This design was run with modified .lib files in place of the original ASAP7 PDK's. Gate delays, capacitances and power were changed (see the excerpt below), so these are not the results of the original ASAP7. The PDK's .lef, .gds and wire RC files are unchanged.

**src/rtl/player_input_conditioner.sv**
```systemverilog
// player_input_conditioner: turns raw left/right buttons into clean, mutually
// exclusive movement commands that are latched once per physics tick.
//
// Ports:
//   clk           in  system clock, rising-edge active
//   reset         in  synchronous active-low reset
//   left          in  raw left button (asynchronous, bouncy)
//   right         in  raw right button (asynchronous, bouncy)
//   physicsUpdate in  physics toggle; every level change is one tick
//   moveLeft      out left command for the current physics period
//   moveRight     out right command for the current physics period
//   tick          out one-cycle pulse on the cycle the commands were updated
module player_input_conditioner #(
    parameter int DEBOUNCE_CYCLES = 16
) (
    input  logic clk,
    input  logic reset,
    input  logic left,
    input  logic right,
    input  logic physicsUpdate,
    output logic moveLeft,
    output logic moveRight,
    output logic tick
);
    localparam int CW = $clog2(DEBOUNCE_CYCLES + 1);

    typedef enum logic [1:0] {IDLE, LEFT, RIGHT} state_t;

    // Channel index 0 is left, 1 is right.
    logic [1:0]    raw;
    logic [1:0]    s1_q, s2_q, stab_q, stab_d, prev_q, rise;
    logic [CW-1:0] cnt_q [2];
    logic [CW-1:0] cnt_d [2];
    state_t        state_q, state_d, pend_q, pend_d, cmd;
    logic          ph_prev_q, ph_tick, entered;

    assign raw  = {right, left};
    assign rise = stab_q & ~prev_q;

    // Stable level flips once the synchronised value has disagreed for
    // DEBOUNCE_CYCLES consecutive cycles; any agreement restarts the count.
    always_comb begin
        for (int i = 0; i < 2; i++) begin
            stab_d[i] = stab_q[i];
            cnt_d[i]  = '0;
            if (s2_q[i] != stab_q[i]) begin
                if (cnt_q[i] == CW'(DEBOUNCE_CYCLES - 1))
                    stab_d[i] = ~stab_q[i];
                else
                    cnt_d[i] = cnt_q[i] + CW'(1);
            end
        end
    end

    // Last-pressed wins; a simultaneous press parks in IDLE until one button
    // is released, after which the remaining held button takes over.
    always_comb begin
        state_d = state_q;
        if (rise[0] && !rise[1])
            state_d = LEFT;
        else if (rise[1] && !rise[0])
            state_d = RIGHT;
        else if (rise[0] && rise[1])
            state_d = IDLE;
        else if (state_q == LEFT && !stab_q[0])
            state_d = stab_q[1] ? RIGHT : IDLE;
        else if (state_q == RIGHT && !stab_q[1])
            state_d = stab_q[0] ? LEFT : IDLE;
        else if (state_q == IDLE && (stab_q[0] ^ stab_q[1]))
            state_d = stab_q[0] ? LEFT : RIGHT;
    end

    assign ph_tick = physicsUpdate ^ ph_prev_q;
    assign entered = (state_d != IDLE) && (state_d != state_q);
    // Pending remembers a tap that came and went between ticks.
    assign cmd     = (state_q != IDLE) ? state_q : pend_q;
    assign pend_d  = entered ? state_d : (ph_tick ? IDLE : pend_q);

    always_ff @(posedge clk) begin
        if (!reset) begin
            s1_q      <= '0;
            s2_q      <= '0;
            stab_q    <= '0;
            prev_q    <= '0;
            cnt_q[0]  <= '0;
            cnt_q[1]  <= '0;
            state_q   <= IDLE;
            pend_q    <= IDLE;
            ph_prev_q <= physicsUpdate;
            moveLeft  <= 1'b0;
            moveRight <= 1'b0;
            tick      <= 1'b0;
        end else begin
            s1_q      <= raw;
            s2_q      <= s1_q;
            stab_q    <= stab_d;
            prev_q    <= stab_q;
            cnt_q[0]  <= cnt_d[0];
            cnt_q[1]  <= cnt_d[1];
            state_q   <= state_d;
            pend_q    <= pend_d;
            ph_prev_q <= physicsUpdate;
            moveLeft  <= ph_tick ? (cmd == LEFT) : moveLeft;
            moveRight <= ph_tick ? (cmd == RIGHT) : moveRight;
            tick      <= ph_tick;
        end
    end
endmodule

```
**config.mk**
```make
export PLATFORM = asap7
export DESIGN_NAME = player_input_conditioner
export DESIGN_NICKNAME = d
export VERILOG_FILES = /design/src/rtl/player_input_conditioner.sv
export SDC_FILE = /design/constraint.sdc
export NUM_CORES = 1
export LEC_CHECK = 0
export ABC_AREA = 1
export BUFFER_PORTS_ARGS = -buffer_cell BUFx3_ASAP7_75t_R
export CORE_MARGIN = 1
export CORE_UTILIZATION = 40
export CORNER = TC
export DETAILED_ROUTE_END_ITERATION = 8
export PLACE_DENSITY = 0.66
export SYNTH_ARGS = -nofsm -noshare
export SYNTH_HDL_FRONTEND = slang
export SYNTH_SLANG_ARGS = --single-unit
export TC_NLDM_LIB_FILES = /design/modified/asap7sc7p5t_AO_RVT_TT_nldm_211120.lib /design/modified/asap7sc7p5t_INVBUF_RVT_TT_nldm_220122.lib /design/modified/asap7sc7p5t_OA_RVT_TT_nldm_211120.lib /design/modified/asap7sc7p5t_SIMPLE_RVT_TT_nldm_211120.lib /design/modified/asap7sc7p5t_SEQ_RVT_TT_nldm_220123.lib
```
**constraint.sdc**
```tcl
# times in ps, capacitances in fF
create_clock -name clk -period 275 [get_ports clk]
set_input_delay 55 -clock clk [delete_from_list [all_inputs] [get_ports clk]]
set_output_delay 55 -clock clk [all_outputs]
set_load 1 [all_outputs]
```
**asap7_excerpts/config.mk**
```make
# Excerpt of asap7/config.mk
# The design's config.mk overrides what is set with ?=.
export DONT_USE_CELLS          = *x1p*_ASAP7* *xp*_ASAP7*
export DONT_USE_CELLS          += SDF* ICG*
export MIN_ROUTING_LAYER       ?= M2
export MIN_CLK_ROUTING_LAYER   ?= M4
export MAX_ROUTING_LAYER       ?= M7
```
**asap7_excerpts/tech.lef**
```lef
# Excerpt of asap7/lef/asap7_tech_1x_201209.lef
LAYER M1
  TYPE ROUTING ;
  DIRECTION VERTICAL ;
  PITCH 0.036 ;
  WIDTH 0.018 ;
END M1
LAYER M2
  TYPE ROUTING ;
  DIRECTION HORIZONTAL ;
  WIDTH 0.018 ;
  PITCH 0.045 0.036 ;
END M2
LAYER M3
  TYPE ROUTING ;
  DIRECTION VERTICAL ;
  PITCH 0.036 ;
  WIDTH 0.018 ;
END M3
LAYER M4
  TYPE ROUTING ;
  DIRECTION HORIZONTAL ;
  PITCH 0.048 ;
  WIDTH 0.024 ;
END M4
LAYER M5
  TYPE ROUTING ;
  DIRECTION VERTICAL ;
  PITCH 0.048 ;
  WIDTH 0.024 ;
END M5
LAYER M6
  TYPE ROUTING ;
  DIRECTION HORIZONTAL ;
  PITCH 0.064 ;
  WIDTH 0.032 ;
END M6
LAYER M7
  TYPE ROUTING ;
  DIRECTION VERTICAL ;
  PITCH 0.064 ;
  WIDTH 0.032 ;
  TYPE ROUTING ;
  DIRECTION VERTICAL ;
END M7
# Excerpt of asap7/lef/asap7sc7p5t_28_R_1x_220121a.lef
SITE asap7sc7p5t
  CLASS CORE ;
  SIZE 0.054 BY 0.270 ;
END asap7sc7p5t
```
**asap7_excerpts/setRC.tcl**
```tcl
# Excerpt of asap7/setRC.tcl
# Resistance in kohm and capacitance in fF, per um of wire. Final timing uses extracted values instead.
set_layer_rc -layer M2 -resistance 4.62311E-02 -capacitance 1.84542E-01
set_layer_rc -layer M3 -resistance 3.63251E-02 -capacitance 1.53955E-01
set_layer_rc -layer M4 -resistance 2.03083E-02 -capacitance 1.89434E-01
set_layer_rc -layer M5 -resistance 1.93005E-02 -capacitance 1.71593E-01
set_layer_rc -layer M6 -resistance 1.18619E-02 -capacitance 1.76146E-01
set_layer_rc -layer M7 -resistance 1.25311E-02 -capacitance 1.47030E-01
set_wire_rc -signal -resistance 3.23151E-02 -capacitance 1.73323E-01
set_wire_rc -clock -resistance 5.13971E-02 -capacitance 1.44549E-01
```
**asap7_excerpts/modified/cells.lib**
```liberty
/* modified .lib (not the original values) */
/* Excerpt of the modified library that the flow read. Cells: for some kinds of gate, the type with
   the most total area after synthesis of run 1. It also covers part of the worst setup path after
   synthesis of run 1. Some of that path's arcs have their delay table, with only the index points
   near the path's slews and loads. Where several tables fit an arc's edges, the slowest sets its
   delay; tables that set no delay on this path are left out. Further tables are examples, with
   their first few index points only. All files have the units and conditions of the first.
   Everything else is left out. */
/* /design/modified/asap7sc7p5t_AO_RVT_TT_nldm_211120.lib (modified) */
library (asap7sc7p5t_AO_RVT_TT_nldm_211120) {
  delay_model : table_lookup;
  capacitive_load_unit (1,ff);
  leakage_power_unit : "1pW";
  time_unit : "1ps";
  voltage_unit : "1V";
  input_threshold_pct_fall : 50;
  input_threshold_pct_rise : 50;
  nom_voltage : 0.7;
  output_threshold_pct_fall : 50;
  output_threshold_pct_rise : 50;
  slew_lower_threshold_pct_fall : 10;
  slew_lower_threshold_pct_rise : 10;
  slew_upper_threshold_pct_fall : 90;
  slew_upper_threshold_pct_rise : 90;
  lu_table_template (delay_template_7x7_x1) {
    variable_1 : input_net_transition;
    variable_2 : total_output_net_capacitance;
  }
  cell (AO21x1_ASAP7_75t_R) {
    area : 0.08748;
    pin (Y) {
      direction : output;
      function : "(A1 * A2) + (B)";
      max_capacitance : 46.08;
      timing () {
        related_pin : "B";
        timing_sense : positive_unate;
        timing_type : combinational;
        when : "(!A1 * A2)";
        cell_fall (delay_template_7x7_x1) {
          index_1 ("20, 40, 80");
          index_2 ("0.72, 1.44, 2.88");
          values ( \
            "40.8649, 45.8967, 54.6485", \
            "48.0432, 53.2447, 62.1388", \
            "58.3473, 63.79, 72.9633" \
          );
        }
      }
    }
    pin (A1) {
      direction : input;
      capacitance : 0.572706;
    }
    pin (A2) {
      direction : input;
      capacitance : 0.587121;
    }
    pin (B) {
      direction : input;
      capacitance : 0.587859;
    }
  }
  cell (AOI21x1_ASAP7_75t_R) {
    area : 0.11664;
    leakage_power () {
      value : 112.994;
    }
    pin (Y) {
      direction : output;
      function : "(!A1 * !B) + (!A2 * !B)";
      max_capacitance : 23.04;
    }
    pin (A1) {
      direction : input;
      capacitance : 1.1459;
    }
    pin (A2) {
      direction : input;
      capacitance : 0.992188;
    }
    pin (B) {
      direction : input;
      capacitance : 1.1684;
    }
  }
}
/* /design/modified/asap7sc7p5t_INVBUF_RVT_TT_nldm_220122.lib (modified) */
library (asap7sc7p5t_INVBUF_RVT_TT_nldm_211120) {
  lu_table_template (delay_template_7x7_x1) {
    variable_1 : input_net_transition;
    variable_2 : total_output_net_capacitance;
  }
  power_lut_template (power_template_7x7_x1) {
    variable_1 : input_transition_time;
    variable_2 : total_output_net_capacitance;
  }
  cell (BUFx3_ASAP7_75t_R) {
    area : 0.08748;
    leakage_power () {
      value : 274.212;
    }
    pin (Y) {
      direction : output;
      function : "A";
      max_capacitance : 92.16;
      timing () {
        related_pin : "A";
        timing_sense : positive_unate;
        timing_type : combinational;
        cell_rise (delay_template_7x7_x1) {
          index_1 ("5, 10");
          index_2 ("1.44, 2.88, 5.76");
          values ( \
            "21.1635, 24.4853, 30.3107", \
            "23.609, 26.9143, 32.7361" \
          );
        }
      }
    }
    pin (A) {
      direction : input;
      capacitance : 0.610702;
    }
  }
  cell (INVx1_ASAP7_75t_R) {
    area : 0.04374;
    leakage_power () {
      value : 71.1107;
    }
    pin (Y) {
      direction : output;
      function : "!A";
      max_capacitance : 46.08;
      internal_power () {
        related_pin : "A";
        rise_power (power_template_7x7_x1) {
          index_1 ("5, 10, 20");
          index_2 ("0.72, 1.44");
          values ( \
            "0.2237, 0.229553", \
            "0.213876, 0.219398", \
            "0.210432, 0.213922" \
          );
        }
      }
    }
    pin (A) {
      direction : input;
      capacitance : 0.613729;
    }
  }
  cell (INVx2_ASAP7_75t_R) {
    area : 0.05832;
    pin (Y) {
      direction : output;
      function : "!A";
      max_capacitance : 92.16;
      timing () {
        related_pin : "A";
        timing_sense : negative_unate;
        timing_type : combinational;
        cell_rise (delay_template_7x7_x1) {
          index_1 ("20, 40, 80");
          index_2 ("1.44, 2.88");
          values ( \
            "16.3846, 21.9324", \
            "22.006, 29.7236", \
            "29.6369, 40.319" \
          );
        }
      }
    }
    pin (A) {
      direction : input;
      capacitance : 1.18088;
    }
  }
  cell (INVx3_ASAP7_75t_R) {
    area : 0.0729;
    pin (Y) {
      direction : output;
      function : "!A";
      max_capacitance : 92.16;
      timing () {
        related_pin : "A";
        timing_sense : negative_unate;
        timing_type : combinational;
        cell_fall (delay_template_7x7_x1) {
          index_1 ("40, 80");
          index_2 ("2.88, 5.76");
          values ( \
            "21.4927, 29.5853", \
            "28.3047, 39.5617" \
          );
        }
      }
    }
    pin (A) {
      direction : input;
      capacitance : 1.74919;
    }
  }
}
/* /design/modified/asap7sc7p5t_OA_RVT_TT_nldm_211120.lib (modified) */
library (asap7sc7p5t_OA_RVT_TT_nldm_211120) {
  lu_table_template (delay_template_7x7_x1) {
    variable_1 : input_net_transition;
    variable_2 : total_output_net_capacitance;
  }
  power_lut_template (power_template_7x7_x1) {
    variable_1 : input_transition_time;
    variable_2 : total_output_net_capacitance;
  }
  cell (OA211x2_ASAP7_75t_R) {
    area : 0.11664;
    pin (Y) {
      direction : output;
      function : "(A1 * B * C) + (A2 * B * C)";
      max_capacitance : 92.16;
      timing () {
        related_pin : "A1";
        timing_sense : positive_unate;
        timing_type : combinational;
        cell_rise (delay_template_7x7_x1) {
          index_1 ("5, 10, 20");
          index_2 ("1.44, 2.88, 5.76");
          values ( \
            "23.4443, 27.1753, 33.4047", \
            "24.7, 28.4357, 34.6576", \
            "27.4582, 31.1804, 37.384" \
          );
        }
      }
    }
    pin (A1) {
      direction : input;
      capacitance : 0.380712;
    }
    pin (A2) {
      direction : input;
      capacitance : 0.403188;
    }
    pin (B) {
      direction : input;
      capacitance : 0.307173;
    }
    pin (C) {
      direction : input;
      capacitance : 0.315474;
    }
  }
  cell (OAI21x1_ASAP7_75t_R) {
    area : 0.11664;
    leakage_power () {
      value : 130.279;
    }
    pin (Y) {
      direction : output;
      function : "(!A1 * !A2) + (!B)";
      max_capacitance : 46.08;
      internal_power () {
        related_pin : "B";
        when : "(!A1 * A2)";
        rise_power (power_template_7x7_x1) {
          index_1 ("5, 10, 20");
          index_2 ("0.72, 1.44");
          values ( \
            "0.476022, 0.481135", \
            "0.462157, 0.471416", \
            "0.456131, 0.458837" \
          );
        }
      }
    }
    pin (A1) {
      direction : input;
      capacitance : 0.867672;
    }
    pin (A2) {
      direction : input;
      capacitance : 0.742948;
    }
    pin (B) {
      direction : input;
      capacitance : 0.975538;
    }
  }
}
/* /design/modified/asap7sc7p5t_SIMPLE_RVT_TT_nldm_211120.lib (modified) */
library (asap7sc7p5t_SIMPLE_RVT_TT_nldm_211120) {
  lu_table_template (delay_template_7x7_x1) {
    variable_1 : input_net_transition;
    variable_2 : total_output_net_capacitance;
  }
  cell (AND2x2_ASAP7_75t_R) {
    area : 0.08748;
    pin (Y) {
      direction : output;
      function : "(A * B)";
      max_capacitance : 92.16;
      timing () {
        related_pin : "B";
        timing_sense : positive_unate;
        timing_type : combinational;
        cell_rise (delay_template_7x7_x1) {
          index_1 ("10, 20");
          index_2 ("1.44, 2.88, 5.76");
          values ( \
            "25.6712, 30.0698, 37.7198", \
            "29.3899, 33.7561, 41.4288" \
          );
        }
      }
    }
    pin (A) {
      direction : input;
      capacitance : 0.367328;
    }
    pin (B) {
      direction : input;
      capacitance : 0.400005;
    }
  }
  cell (AND3x1_ASAP7_75t_R) {
    area : 0.08748;
    leakage_power () {
      value : 83.6308;
    }
    pin (Y) {
      direction : output;
      function : "(A * B * C)";
      max_capacitance : 46.08;
    }
    pin (A) {
      direction : input;
      capacitance : 0.448214;
    }
    pin (B) {
      direction : input;
      capacitance : 0.420291;
    }
    pin (C) {
      direction : input;
      capacitance : 0.41974;
    }
  }
  cell (NAND2x2_ASAP7_75t_R) {
    area : 0.1458;
    leakage_power () {
      value : 169.698;
    }
    pin (Y) {
      direction : output;
      function : "(!A) + (!B)";
      max_capacitance : 92.16;
      timing () {
        related_pin : "A";
        timing_sense : negative_unate;
        timing_type : combinational;
        cell_rise (delay_template_7x7_x1) {
          index_1 ("5, 10, 20");
          index_2 ("1.44, 2.88");
          values ( \
            "17.6267, 22.8184", \
            "20.5226, 25.6435", \
            "26.7548, 31.9599" \
          );
        }
      }
    }
    pin (A) {
      direction : input;
      capacitance : 2.17192;
    }
    pin (B) {
      direction : input;
      capacitance : 2.30466;
    }
  }
  cell (NOR2x1_ASAP7_75t_R) {
    area : 0.08748;
    leakage_power () {
      value : 73.0359;
    }
    pin (Y) {
      direction : output;
      function : "(!A * !B)";
      max_capacitance : 46.08;
      timing () {
        related_pin : "A";
        timing_sense : negative_unate;
        timing_type : combinational;
        cell_rise (delay_template_7x7_x1) {
          index_1 ("5, 10, 20");
          index_2 ("0.72, 1.44, 2.88");
          values ( \
            "15.0987, 19.6631, 28.6548", \
            "17.5449, 22.1452, 31.1837", \
            "21.4286, 26.5476, 35.6346" \
          );
        }
      }
    }
    pin (A) {
      direction : input;
      capacitance : 1.17159;
    }
    pin (B) {
      direction : input;
      capacitance : 1.1901;
    }
  }
  cell (OR2x2_ASAP7_75t_R) {
    area : 0.08748;
    leakage_power () {
      value : 201.249;
    }
    pin (Y) {
      direction : output;
      function : "(A) + (B)";
      max_capacitance : 92.16;
      timing () {
        related_pin : "A";
        timing_sense : positive_unate;
        timing_type : combinational;
        cell_rise (delay_template_7x7_x1) {
          index_1 ("5, 10");
          index_2 ("1.44, 2.88, 5.76");
          values ( \
            "30.8387, 36.4619, 46.5211", \
            "33.7791, 39.4289, 49.4927" \
          );
        }
      }
    }
    pin (A) {
      direction : input;
      capacitance : 0.476314;
    }
    pin (B) {
      direction : input;
      capacitance : 0.489518;
    }
  }
  cell (XOR2x2_ASAP7_75t_R) {
    area : 0.16038;
    leakage_power () {
      value : 428.338;
    }
    pin (Y) {
      direction : output;
      function : "(A * !B) + (!A * B)";
      max_capacitance : 92.16;
      timing () {
        related_pin : "A";
        timing_sense : positive_unate;
        timing_type : combinational;
        when : "!B";
        cell_rise (delay_template_7x7_x1) {
          index_1 ("5, 10");
          index_2 ("1.44, 2.88, 5.76");
          values ( \
            "30.4605, 35.6264, 44.48", \
            "32.0556, 37.218, 46.0715" \
          );
        }
      }
    }
    pin (A) {
      direction : input;
      capacitance : 0.95767;
    }
    pin (B) {
      direction : input;
      capacitance : 1.01091;
    }
  }
}
/* /design/modified/asap7sc7p5t_SEQ_RVT_TT_nldm_220123.lib (modified) */
library (asap7sc7p5t_SEQ_RVT_TT_nldm_220123) {
  lu_table_template (delay_template_7x7) {
    variable_1 : input_net_transition;
    variable_2 : total_output_net_capacitance;
  }
  power_lut_template (passive_power_template_7x1) {
    variable_1 : input_transition_time;
  }
  cell (DFFHQNx1_ASAP7_75t_R) {
    area : 0.2916;
    leakage_power () {
      value : 323.929;
    }
    pin (QN) {
      direction : output;
      function : "IQN";
      max_capacitance : 46.08;
      timing () {
        related_pin : "CLK";
        timing_sense : non_unate;
        timing_type : rising_edge;
        cell_rise (delay_template_7x7) {
          index_1 ("5, 10");
          index_2 ("1.44, 2.88, 5.76, 11.52");
          values ( \
            "47.1002, 54.3224, 66.4323, 87.9399", \
            "48.6756, 55.8993, 68.0076, 89.5152" \
          );
        }
      }
    }
    pin (CLK) {
      direction : input;
      capacitance : 0.526957;
      internal_power () {
        when : "(!D * !QN)";
        fall_power (passive_power_template_7x1) {
          index_1 ("5, 10");
          values ( \
            "0.619744, 0.616037" \
          );
        }
      }
    }
    pin (D) {
      direction : input;
      capacitance : 0.620292;
    }
    ff (IQN,IQNN) {
      clocked_on : "CLK";
      next_state : "!D";
    }
  }
}
```
The following results are with the modified .lib, not the original.
### Yosys cells after proc, flatten, opt, wreduce, memory -nomap -nowiden

Memories as Yosys holds them, arrays and structs flattened.
Index checks and enable logic that the tools add are counted.

| storage, ports and cells | value |
|---|---|
| bits in registers | 16 |
| memory bits (writable) | 10 |
| output and inout port bits | 3 |
| word-level logic and storage cells | 68 |
| memories | 1 |

| operators by class | value |
|---|---|
| add/subtract/negate cells | 2 |
| eq/ne operators | 9 |
| mux-type cells | 20 |
| bitwise gates (word level) | 8 |
| reductions and logical operators | 17 |

Memories:

| name | depth | width | rd ports | clocked after memory_dff | write ports | RTL line | text |
|---|---|---|---|---|---|---|---|
| cnt_q | 2 | 5 | 2 | 0 | 2 | 32 | `logic [CW-1:0] cnt_q [2];` |

Operator list:

| operator | count |
|---|---|
| $mux 5 | 6 |
| $mux 2 | 11 |
| $add 5x1->5 const B | 2 |
| $eq 5x4->1 const B | 2 |
| $logic_and 1x1->1 | 7 |
| $reduce_bool 2->1 | 3 |
| $eq 2x1->1 const B | 2 |
| $eq 2x2->1 const B | 2 |
| $logic_not 1->1 | 4 |
| $reduce_and 2->1 | 2 |
| $mux 1 | 3 |
| $and 2x2->2 | 1 |
| $logic_not 2->1 | 1 |
| $ne 1x1->1 | 2 |
| $ne 2x2->1 | 1 |
| $not 1->1 | 2 |
| $not 2->2 | 1 |
| $or 1x1->1 | 2 |
| $xor 1x1->1 | 2 |

### Longest topological paths before layout

Gate-level depths: netlist of run 1.

| depth | value |
|---|---|
| depth after elaboration | 11 |
| mapped depth | 11 |
| gate-level depth less buffers | 11 |

### Worst setup path after synthesis of run 1

Ideal clock, no wire load.

| timing path | value |
|---|---|
| path type | register to register |
| start point | reg state_q[0] |
| end point | reg moveRight |
| library setup time | 16.7 ps |
| data arrival time | 223.0 ps |
| slack | 35.3 ps |
| stages on the path, launching flop included | 7 |
| path buffers | 1 |
| path through | DFFHQNx1 > INVx3 > AO21x1 > INVx2 > AND2x2 > OA211x2 > BUFx3 |

| on the way | value |
|---|---|
| cells in the longest elaborated chain, start to end | 3 |

Ends and longest elaborated chain:

| item | RTL line | text |
|---|---|---|
| from (decl) | 34 | `state_t state_q, state_d, pend_q, pend_d, cmd;` |
| from (signal assigned) | 100 | `state_q <= state_d;` |
| $reduce_bool 2->1 | 76 | `assign cmd = (state_q != IDLE) ? state_q : pend_q;` |
| $mux 2 (*) | 76 |  |
| $eq 2x2->1 (*) | 104 | `moveRight <= ph_tick ? (cmd == RIGHT) : moveRight;` |
| to (signal assigned) | 104 |  |
| to (decl) | 22 | `output logic moveRight,` |

Every way passes the cells marked *; elsewhere a longest branch is shown, timed or not.
A chain may end at the register's enable or synchronous reset.

### Final worst setup path of run 1

| timing path | value |
|---|---|
| start point | reg state_q[1] |
| end point | reg pend_q[0] |

| on the way | value |
|---|---|
| cells in the longest elaborated chain, start to end | 11 |
| elaborated cells on any way between the ends | 17 |
| classes of those cells | 3 x eq/ne; 7 x mux; 7 x reduce/logical |

Ends and longest elaborated chain:

| item | RTL line | text |
|---|---|---|
| $logic_not 2->1 | 69 | `else if (state_q == IDLE && (stab_q[0] ^ stab_q[1]))` |
| $logic_and 1x1->1 | 69 |  |
| $mux 2 | 69 |  |
| $mux 2 | 67 | `else if (state_q == RIGHT && !stab_q[1])` |
| $mux 2 | 65 | `else if (state_q == LEFT && !stab_q[0])` |
| $mux 2 | 63 | `else if (rise[0] && rise[1])` |
| $mux 2 | 61 | `else if (rise[1] && !rise[0])` |
| $mux 2 | 59 | `if (rise[0] && !rise[1])` |
| $ne 2x2->1 or $reduce_bool 2->1 (tied branches) | 74 | `assign entered = (state_d != IDLE) && (state_d != state_q);` |
| $logic_and 1x1->1 | 74 |  |
| $mux 2 or $reduce_bool 2->1 (tied branches) | n/a |  |
| to (signal assigned) | 101 | `pend_q <= pend_d;` |
| to (decl) | 34 |  |

Parallel ways exist; a longest one is shown, timed or not.

### The excerpt's cells in the synthesized netlist of run 1

Cells by type:

| library cell | count | total area (um2) |
|---|---|---|
| DFFHQNx1 | 26 | 7.582 |
| OAI21x1 | 18 | 2.100 |
| INVx1 | 30 | 1.312 |
| AND3x1 | 13 | 1.137 |
| AND2x2 | 12 | 1.050 |
| INVx2 | 13 | 0.758 |
| XOR2x2 | 3 | 0.481 |
| AOI21x1 | 4 | 0.467 |
| NAND2x2 | 3 | 0.437 |
| AO21x1 | 4 | 0.350 |
| NOR2x1 | 4 | 0.350 |
| OA211x2 | 2 | 0.233 |
| BUFx3 | 2 | 0.175 |
| OR2x2 | 1 | 0.087 |
| INVx3 | 1 | 0.073 |
| other types (4) | 11 | 1.035 |
| all cells | 147 | 17.627 |

### Cell delays on the worst setup path before layout of run 1

Ideal clock, no wire load.

| start of the path | value |
|---|---|
| path type | register to register |
| clock arrival at the launching flip-flop | 0.0 ps |

Arc by arc:

| library cell | pins | transitions | slew at the input (ps) | load (fF) | arc delay (ps) | arrival at the output (ps) |
|---|---|---|---|---|---|---|
| DFFHQNx1 | CLK->QN | rise->rise | 0.0 | 5.31 | 62.9 | 62.9 |
| INVx3 | A->Y | rise->fall | 51.9 | 3.41 | 25.2 | 88.1 |
| AO21x1 | B->Y | fall->fall | 28.1 | 1.18 | 47.0 | 135.2 |
| INVx2 | A->Y | fall->rise | 22.7 | 1.59 | 17.7 | 152.9 |
| AND2x2 | B->Y | rise->rise | 19.4 | 0.38 | 26.0 | 178.9 |
| OA211x2 | A1->Y | rise->rise | 9.5 | 0.61 | 22.4 | 201.3 |
| BUFx3 | A->Y | rise->rise | 9.9 | 0.62 | 21.7 | 223.0 |

| at the end point | value |
|---|---|
| data arrival time | 223.0 ps |
| required time | 258.3 ps |
| slack | 35.3 ps |

The following results are with the modified .lib, not the original.
==> metrics, run 1 <==
Seq/Total Area, Yosys between 40% and 50%; fin crit period about 260 ps; final hold vios 0; drt wl/cell between 1 and 1.5 um; clock sink total 26; Crit Path Max Fanout 6; fin crit share slightly above 90%; Cell Area, Synth 17.6 um2; Slew @ Worst Pin approximately 60 ps; H-tree depth 1; Total Nets Final approximately 170; Leakage Power 22.8 nW; unrepaired setup endpoints after global routing no; Starting Density between 40 and 50%; Vias/cell 5.02; DP HPWL around 190 um; Clock Power Share 25.7%; Core Box Area 42.7 um2; CTS buffer count 3; Syn Area/Cell approximately 0.12 um2; Logic pwr share between 7 and 8%; final wirelength approximately 230 um; Max Root-Sink Buffers 2; critical path class reg -> reg; vias in the first global route between 1,000 and 1,500; CTS-repair resized insts 0; Fmax 3.91 GHz; hold crit path type in -> reg; Ports 8; grt total ovfl 0; Critical Path Source Type register; synthesis-to-layout area growth 13.5%; sw frac 21.3%; ANT cells 0; Power Internal approximately 0.15 mW; Critical Path Sink Type register; Fillers 233; share of post-route cells with drive strength above 1 36.5%; Setup TNS 0 ps; DIE WIDTH roughly 8.6 um; die height roughly 8.6 um; full die area between 70 and 80 um2; crit path max-delay cell type DFFHQNx1; largest net degree at the start of global routing 14; slew margin rel. ~80%; GPL Wtd Cong between 0.4 and 0.5; final setup fails 0; PortBufs 7; Tot Pwr about 0.19 mW; Vias between 1,000 and 1,500; CTS clk-pin slew, worst paths approximately 58 ps; CP required 335 ps; Net Count, Synth between 150 and 200; gr usage total about 4.3%; Yosys warnings 1; Worst-Skew Late Latency just over 70 ps; CTS tree built; Worst VDD drop between 1.5 and 2 mV; CP peak stage delay ~76 ps; net switching power roughly 0.04 mW; DRT antenna net count 0; Worst EP arrival around 320 ps; CP dominant cell by count INVx2; CTS root buffer BUFx2; 1st-pass router iterations 2; crit path cell chain INVx2 -> OA21x2 -> OAI21x1 -> INVx2 -> OAI21x1 -> INVx2 -> OAI21x1 -> INVx2 -> OAI21x1 -> INVx2; pins over their slew limit 0; post-synthesis register bit count 26; Max-Cap Viols 0; first-pass GRT wire length 413 um; unique cell type count in the Yosys netlist 19; DRC viols 0; drt first-iter violations 18; Synth Instances 147; Worst Skew 6.27 ps; FP Rows 24; status complete, no violations; sequential power share 66.8%; PwrDens roughly 9000 nW/um2
through the flow:
| step | util [%] | cells | hold WS, ps | setup slack, ps | area [um2] |
|---|---|---|---|---|---|
| global placement | 45.8 | 201 | 56.2 | 24.8 | 19.6 |
| finish | 46.9 | 207 | 10.6 | 19.0 | 20.0 |
| floorplan | - | 147 | 45.3 | 35.3 | 17.6 |
| detailed placement | 45.8 | 201 | 56.0 | 20.9 | 19.6 |
| global route | 46.9 | 207 | 6.19 | 7.56 | 20.0 |
| CTS | 46.5 | 205 | 1.09 | 17.2 | 19.9 |
state kept, by name, indices dropped and copies added, names as in the netlist:
name       flops
cnt_q         10
moveLeft       1
moveRight      1
pend_q         2
ph_prev_q      1
prev_q         2
s1_q           2
s2_q           2
stab_q         2
state_q        2
tick           1
timing repair:
| item | CTS | global route |
|---|---|---|
| setup buffers | 0 | 0 |
| hold buffers | 1 | 2 |
| endpoints found under the hold margin | 1 | 2 |
placed cells by master, fill, tap and decap left out, types with 6 or more instances in the layout:
| cell type | n |
|---|---|
| AND2x2 | 12 |
| AND3x1 | 13 |
| BUFx2 | 6 |
| BUFx3 | 9 |
| DFFHQNx1 | 26 |
| INVx1 | 30 |
| INVx2 | 13 |
| OA21x2 | 6 |
| OAI21x1 | 18 |
final cells by class:
class / instances / area [um2] / area share, %
Clock buffer: 3 / 0.219 / 1.09
Inverter: 46 / 2.32 / 11.6
Multi-Input combinational cell: 72 / 7.48 / 37.4
Sequential cell: 26 / 7.58 / 37.9
Tap cell: 48 / 1.40 / 7.00
Timing Repair Buffer: 12 / 1.01 / 5.03
metal layers:
metal  track usage [%]  vias to the layer above  wire (um)
M1                   -                      465          -
M2                8.66                      541         95
M3                8.68                       26        112
M4               0.925                        8          8
M5                2.39                        0          9
M6                   0                        0          0
M7                   0                        -          0
synthesized netlist by cell type (all sizes together):
cell type	number	area (um2)
INV	46	2.32
DFFHQN	26	7.58
OAI21	18	2.10
AND3	13	1.14
AND2	12	1.05
OA21	6	0.612
NAND2	5	0.612
AO21	4	0.350
AOI21	4	0.467
NOR2	4	0.350
BUF	3	0.248
XOR2	3	0.481
OA211	2	0.233
OR2	1	0.0875
worst max-delay path: cells and delay by family, from the launching register on:
family,cells,cell delay [ps]
compound gates,5,72
buf+inv,5,95
flops,1,76
power groups by stage:
stage | Clock [mW] | Sequential [mW] | Combinational, mW
after global routing | 0.0518 | 0.124 | 0.0147
after detailed placement | 0 | 0.129 | 0.0133
after CTS | 0.0491 | 0.124 | 0.0136
after global placement | 0 | 0.129 | 0.0132
final | 0.0475 | 0.124 | 0.0140
after floorplan | 0 | 0.129 | 0.00994
logic make-up after synthesis:
| logic type | Yosys count | synth area share (%) |
|---|---|---|
| xor gates and xnor gates | 3 | 2.73 |
| buffers and inverters | 49 | 14.6 |
| and+or+nand+nor | 35 | 18.4 |
| AOI/OAI and AO/OA | 34 | 21.3 |
| DFF | 26 | 43.0 |
path summary, 6_finish.rpt:
kind / start / cells past startpoint / end / slack [ps]
worst min-delay path: physicsUpdate / 2 / ph_prev_q$_DFF_P_ / 11
worst max-delay path: state_q[1]$_SDFF_PN0_ / 10 / pend_q[0]$_SDFFE_PN0P_ / 19
worst max register to register: state_q[1]$_SDFF_PN0_ / 10 / pend_q[0]$_SDFFE_PN0P_ / 19
worst min register to register: s1_q[0]$_SDFF_PN0_ / 1 / s2_q[0]$_SDFF_PN0_ / 49
No activity file was read; power rests on OpenSTA's default activity.
==> run 2: changes to the inputs <==
CELL_PAD_IN_SITES_DETAIL_PLACEMENT = 1   (was not set)
CELL_PAD_IN_SITES_GLOBAL_PLACEMENT = 1   (was not set)
PLACE_DENSITY = 0.78   (was 0.66)
The following results are with the modified .lib, not the original.
==> run 2 against run 1 <==
  * Non-clock buffer count is the same
  * Register-to-register slack hardly changed
  * Via count up 1.4%
  * Sequential share of layout area shrank 0.55 points
  * Maximum frequency fell by 0.38%
  * Critical path depth did not move
  * Clock power is 77% higher
  * First-iteration DRC count fell by 67%
  * Utilization is 0.79 points higher
  * Worst setup slack worse by 0.98 ps
  * Power up 20%
==> metrics, run 2 (same netlist as run 1, synthesis figures left out) <==
1st-pass router iterations 2 (unchanged); most frequent cells in the layout 30 x INVx1, 25 x DFFHQNx1, 18 x OAI21x1; die height 8.64 um (unchanged); CTS buffer count 3 (unchanged); full die area 74.6 um2 (unchanged); H-tree depth 1 (unchanged); Worst Skew 7.22 ps (+0.953 ps); CP required 338 ps (+3 ps); Max-Cap Viols 0 (unchanged); CTS tree built; Tot Pwr 0.222 mW (+20%); synthesis-to-layout area growth 15.4%; DP Area 19.6 um2 (unchanged); CTS clk-pin slew, worst paths 68 ps (+10 ps); Vias 1,055 (+1.4%); fin crit period 257 ps (+0.980 ps); final hold vios 0 (unchanged); DP HPWL 202 um (+8.5%); Largest register FFs 10 (unchanged); placed cells 201 (unchanged); fin crit share 93.4% (+0.36 points); Worst-Skew Late Latency 75 ps (+4 ps); Critical Path Source Type register; Worst EP arrival 320 ps (+4 ps); share of post-route cells with drive strength above 1 37.5% (+1.0 points); critical path class reg -> reg; number of setup buffers added after CTS 0 (unchanged); pre-CTS WS 16.5 ps (-4.44 ps); DIE WIDTH 8.64 um (unchanged); hold crit path type in -> reg; Max Root-Sink Buffers 2 (unchanged); Fmax 3.89 GHz (-0.38%); Top reg by flops cnt_q; drt wl/cell 1.19 um (+9.7%); DRC viols 0 (unchanged); status complete, no violations; grt total ovfl 0 (unchanged); FP Rows 24 (unchanged); gr usage total 4.62% (+0.37 points); final setup fails 0 (unchanged); Leakage Power 23.6 nW (+3.3%); DRT antenna net count 0 (unchanged); vias in the first global route 1,129 (+8.5%); commonest non-fill, non-tap cell in the layout INVx1; Core Box Area 42.7 um2 (unchanged); final wirelength 248 um (+10%); Slew @ Worst Pin 68.1 ps (+7.83 ps); drt first-iter violations 6 (-12); largest net degree at the start of global routing 16 (+2); PwrDens 10,900 nW/um2 (+18%); Worst VDD drop 2.54 mV (+30%); Vias/cell 5.07 (+0.95%); Setup TNS 0 ps (unchanged); Post-Layout Inst Area 20.3 um2 (+1.7%); clock sink total 26 (unchanged); pins over their slew limit 0 (unchanged); Total Nets Final 166 (unchanged); PortBufs 7 (unchanged); fin worst setup slack 18.0 ps (-0.980 ps); final cell count without fillers 208 (+0.48%); unrepaired setup endpoints after global routing no; ANT cells 0 (unchanged); first-pass GRT wire length 461 um (+12%); Ports 8 (unchanged); CTS root buffer BUFx2; slew margin rel. 78.7% (-2.4 points); GPL Wtd Cong 0.478 (-0.38%); Starting Density 41.3% (unchanged); Critical Path Sink Type register; Crit Path Max Fanout 6 (unchanged)
## run 2: cell count changes in the layout (fill, tap and decap cells not counted), sizes merged
cell / previous run / this run
BUF: 15 / 16
## run 2: cell type report
type,instances,area (um2)
Clock buffer,4,0.539
Fill cell,304,22.4
Inverter,46,2.32
Multi-Input combinational cell,72,7.48
Sequential cell,26,7.60
Tap cell,48,1.40
Timing Repair Buffer,12,1.01
## run 2: repair_timing
| action | in CTS | in global routing |
|---|---|---|
| gates resized for setup | 0 | 1 |
| hold buffers | 3 | 0 |
| setup endpoints to repair | 0 | 1 |
| hold endpoints to repair | 3 | 0 |
## run 2: final timing paths
check	cells after the start	slack, ps	startpoint	endpoint
max	10	18	state_q[0]$_SDFF_PN0_	pend_q[1]$_SDFFE_PN0P_
min reg2reg	1	53	s1_q[1]$_SDFF_PN0_	s2_q[1]$_SDFF_PN0_
max reg2reg	10	18	state_q[0]$_SDFF_PN0_	pend_q[1]$_SDFFE_PN0P_
min	2	5	physicsUpdate	ph_prev_q$_DFF_P_
## run 2: where the power goes
group	total [mW]	internal, mW	switching, mW	leakage [nW]
clock	0.0841	0.0464	0.0377	0.960
sequential	0.124	0.122	0.00154	8.18
combinational	0.0141	0.00897	0.00509	14.4
## run 2: metal layers
metal / part of all wire [%] / routed length (um) / vias up / global-route usage, %
M1: - / - / 466 / -
M2: 39 / 96 / 569 / 9.20
M3: 55 / 136 / 16 / 10.4
M4: 3.6 / 9 / 4 / 1.25
M5: 1.6 / 4 / 0 / 1.37
M6: 0 / 0 / 0 / 0
M7: 0 / 0 / - / 0
## run 2: critical path, stage by stage, from the launching register on
cell	delay (ps)
DFFHQNx1	80
INVx3	32
OA21x2	27
OAI21x1	12
INVx2	20
OAI21x1	12
INVx2	13
OAI21x1	9
INVx1	15
OAI21x1	11
INVx2	13
## run 2: stage by stage
stage	utilization (%)	hold WS (ps)
floorplan	-	45.3
global placement	45.8	55.0
detailed placement	45.8	55.5
CTS	47.6	1.99
global route	47.6	0.114
finish	47.6	4.55
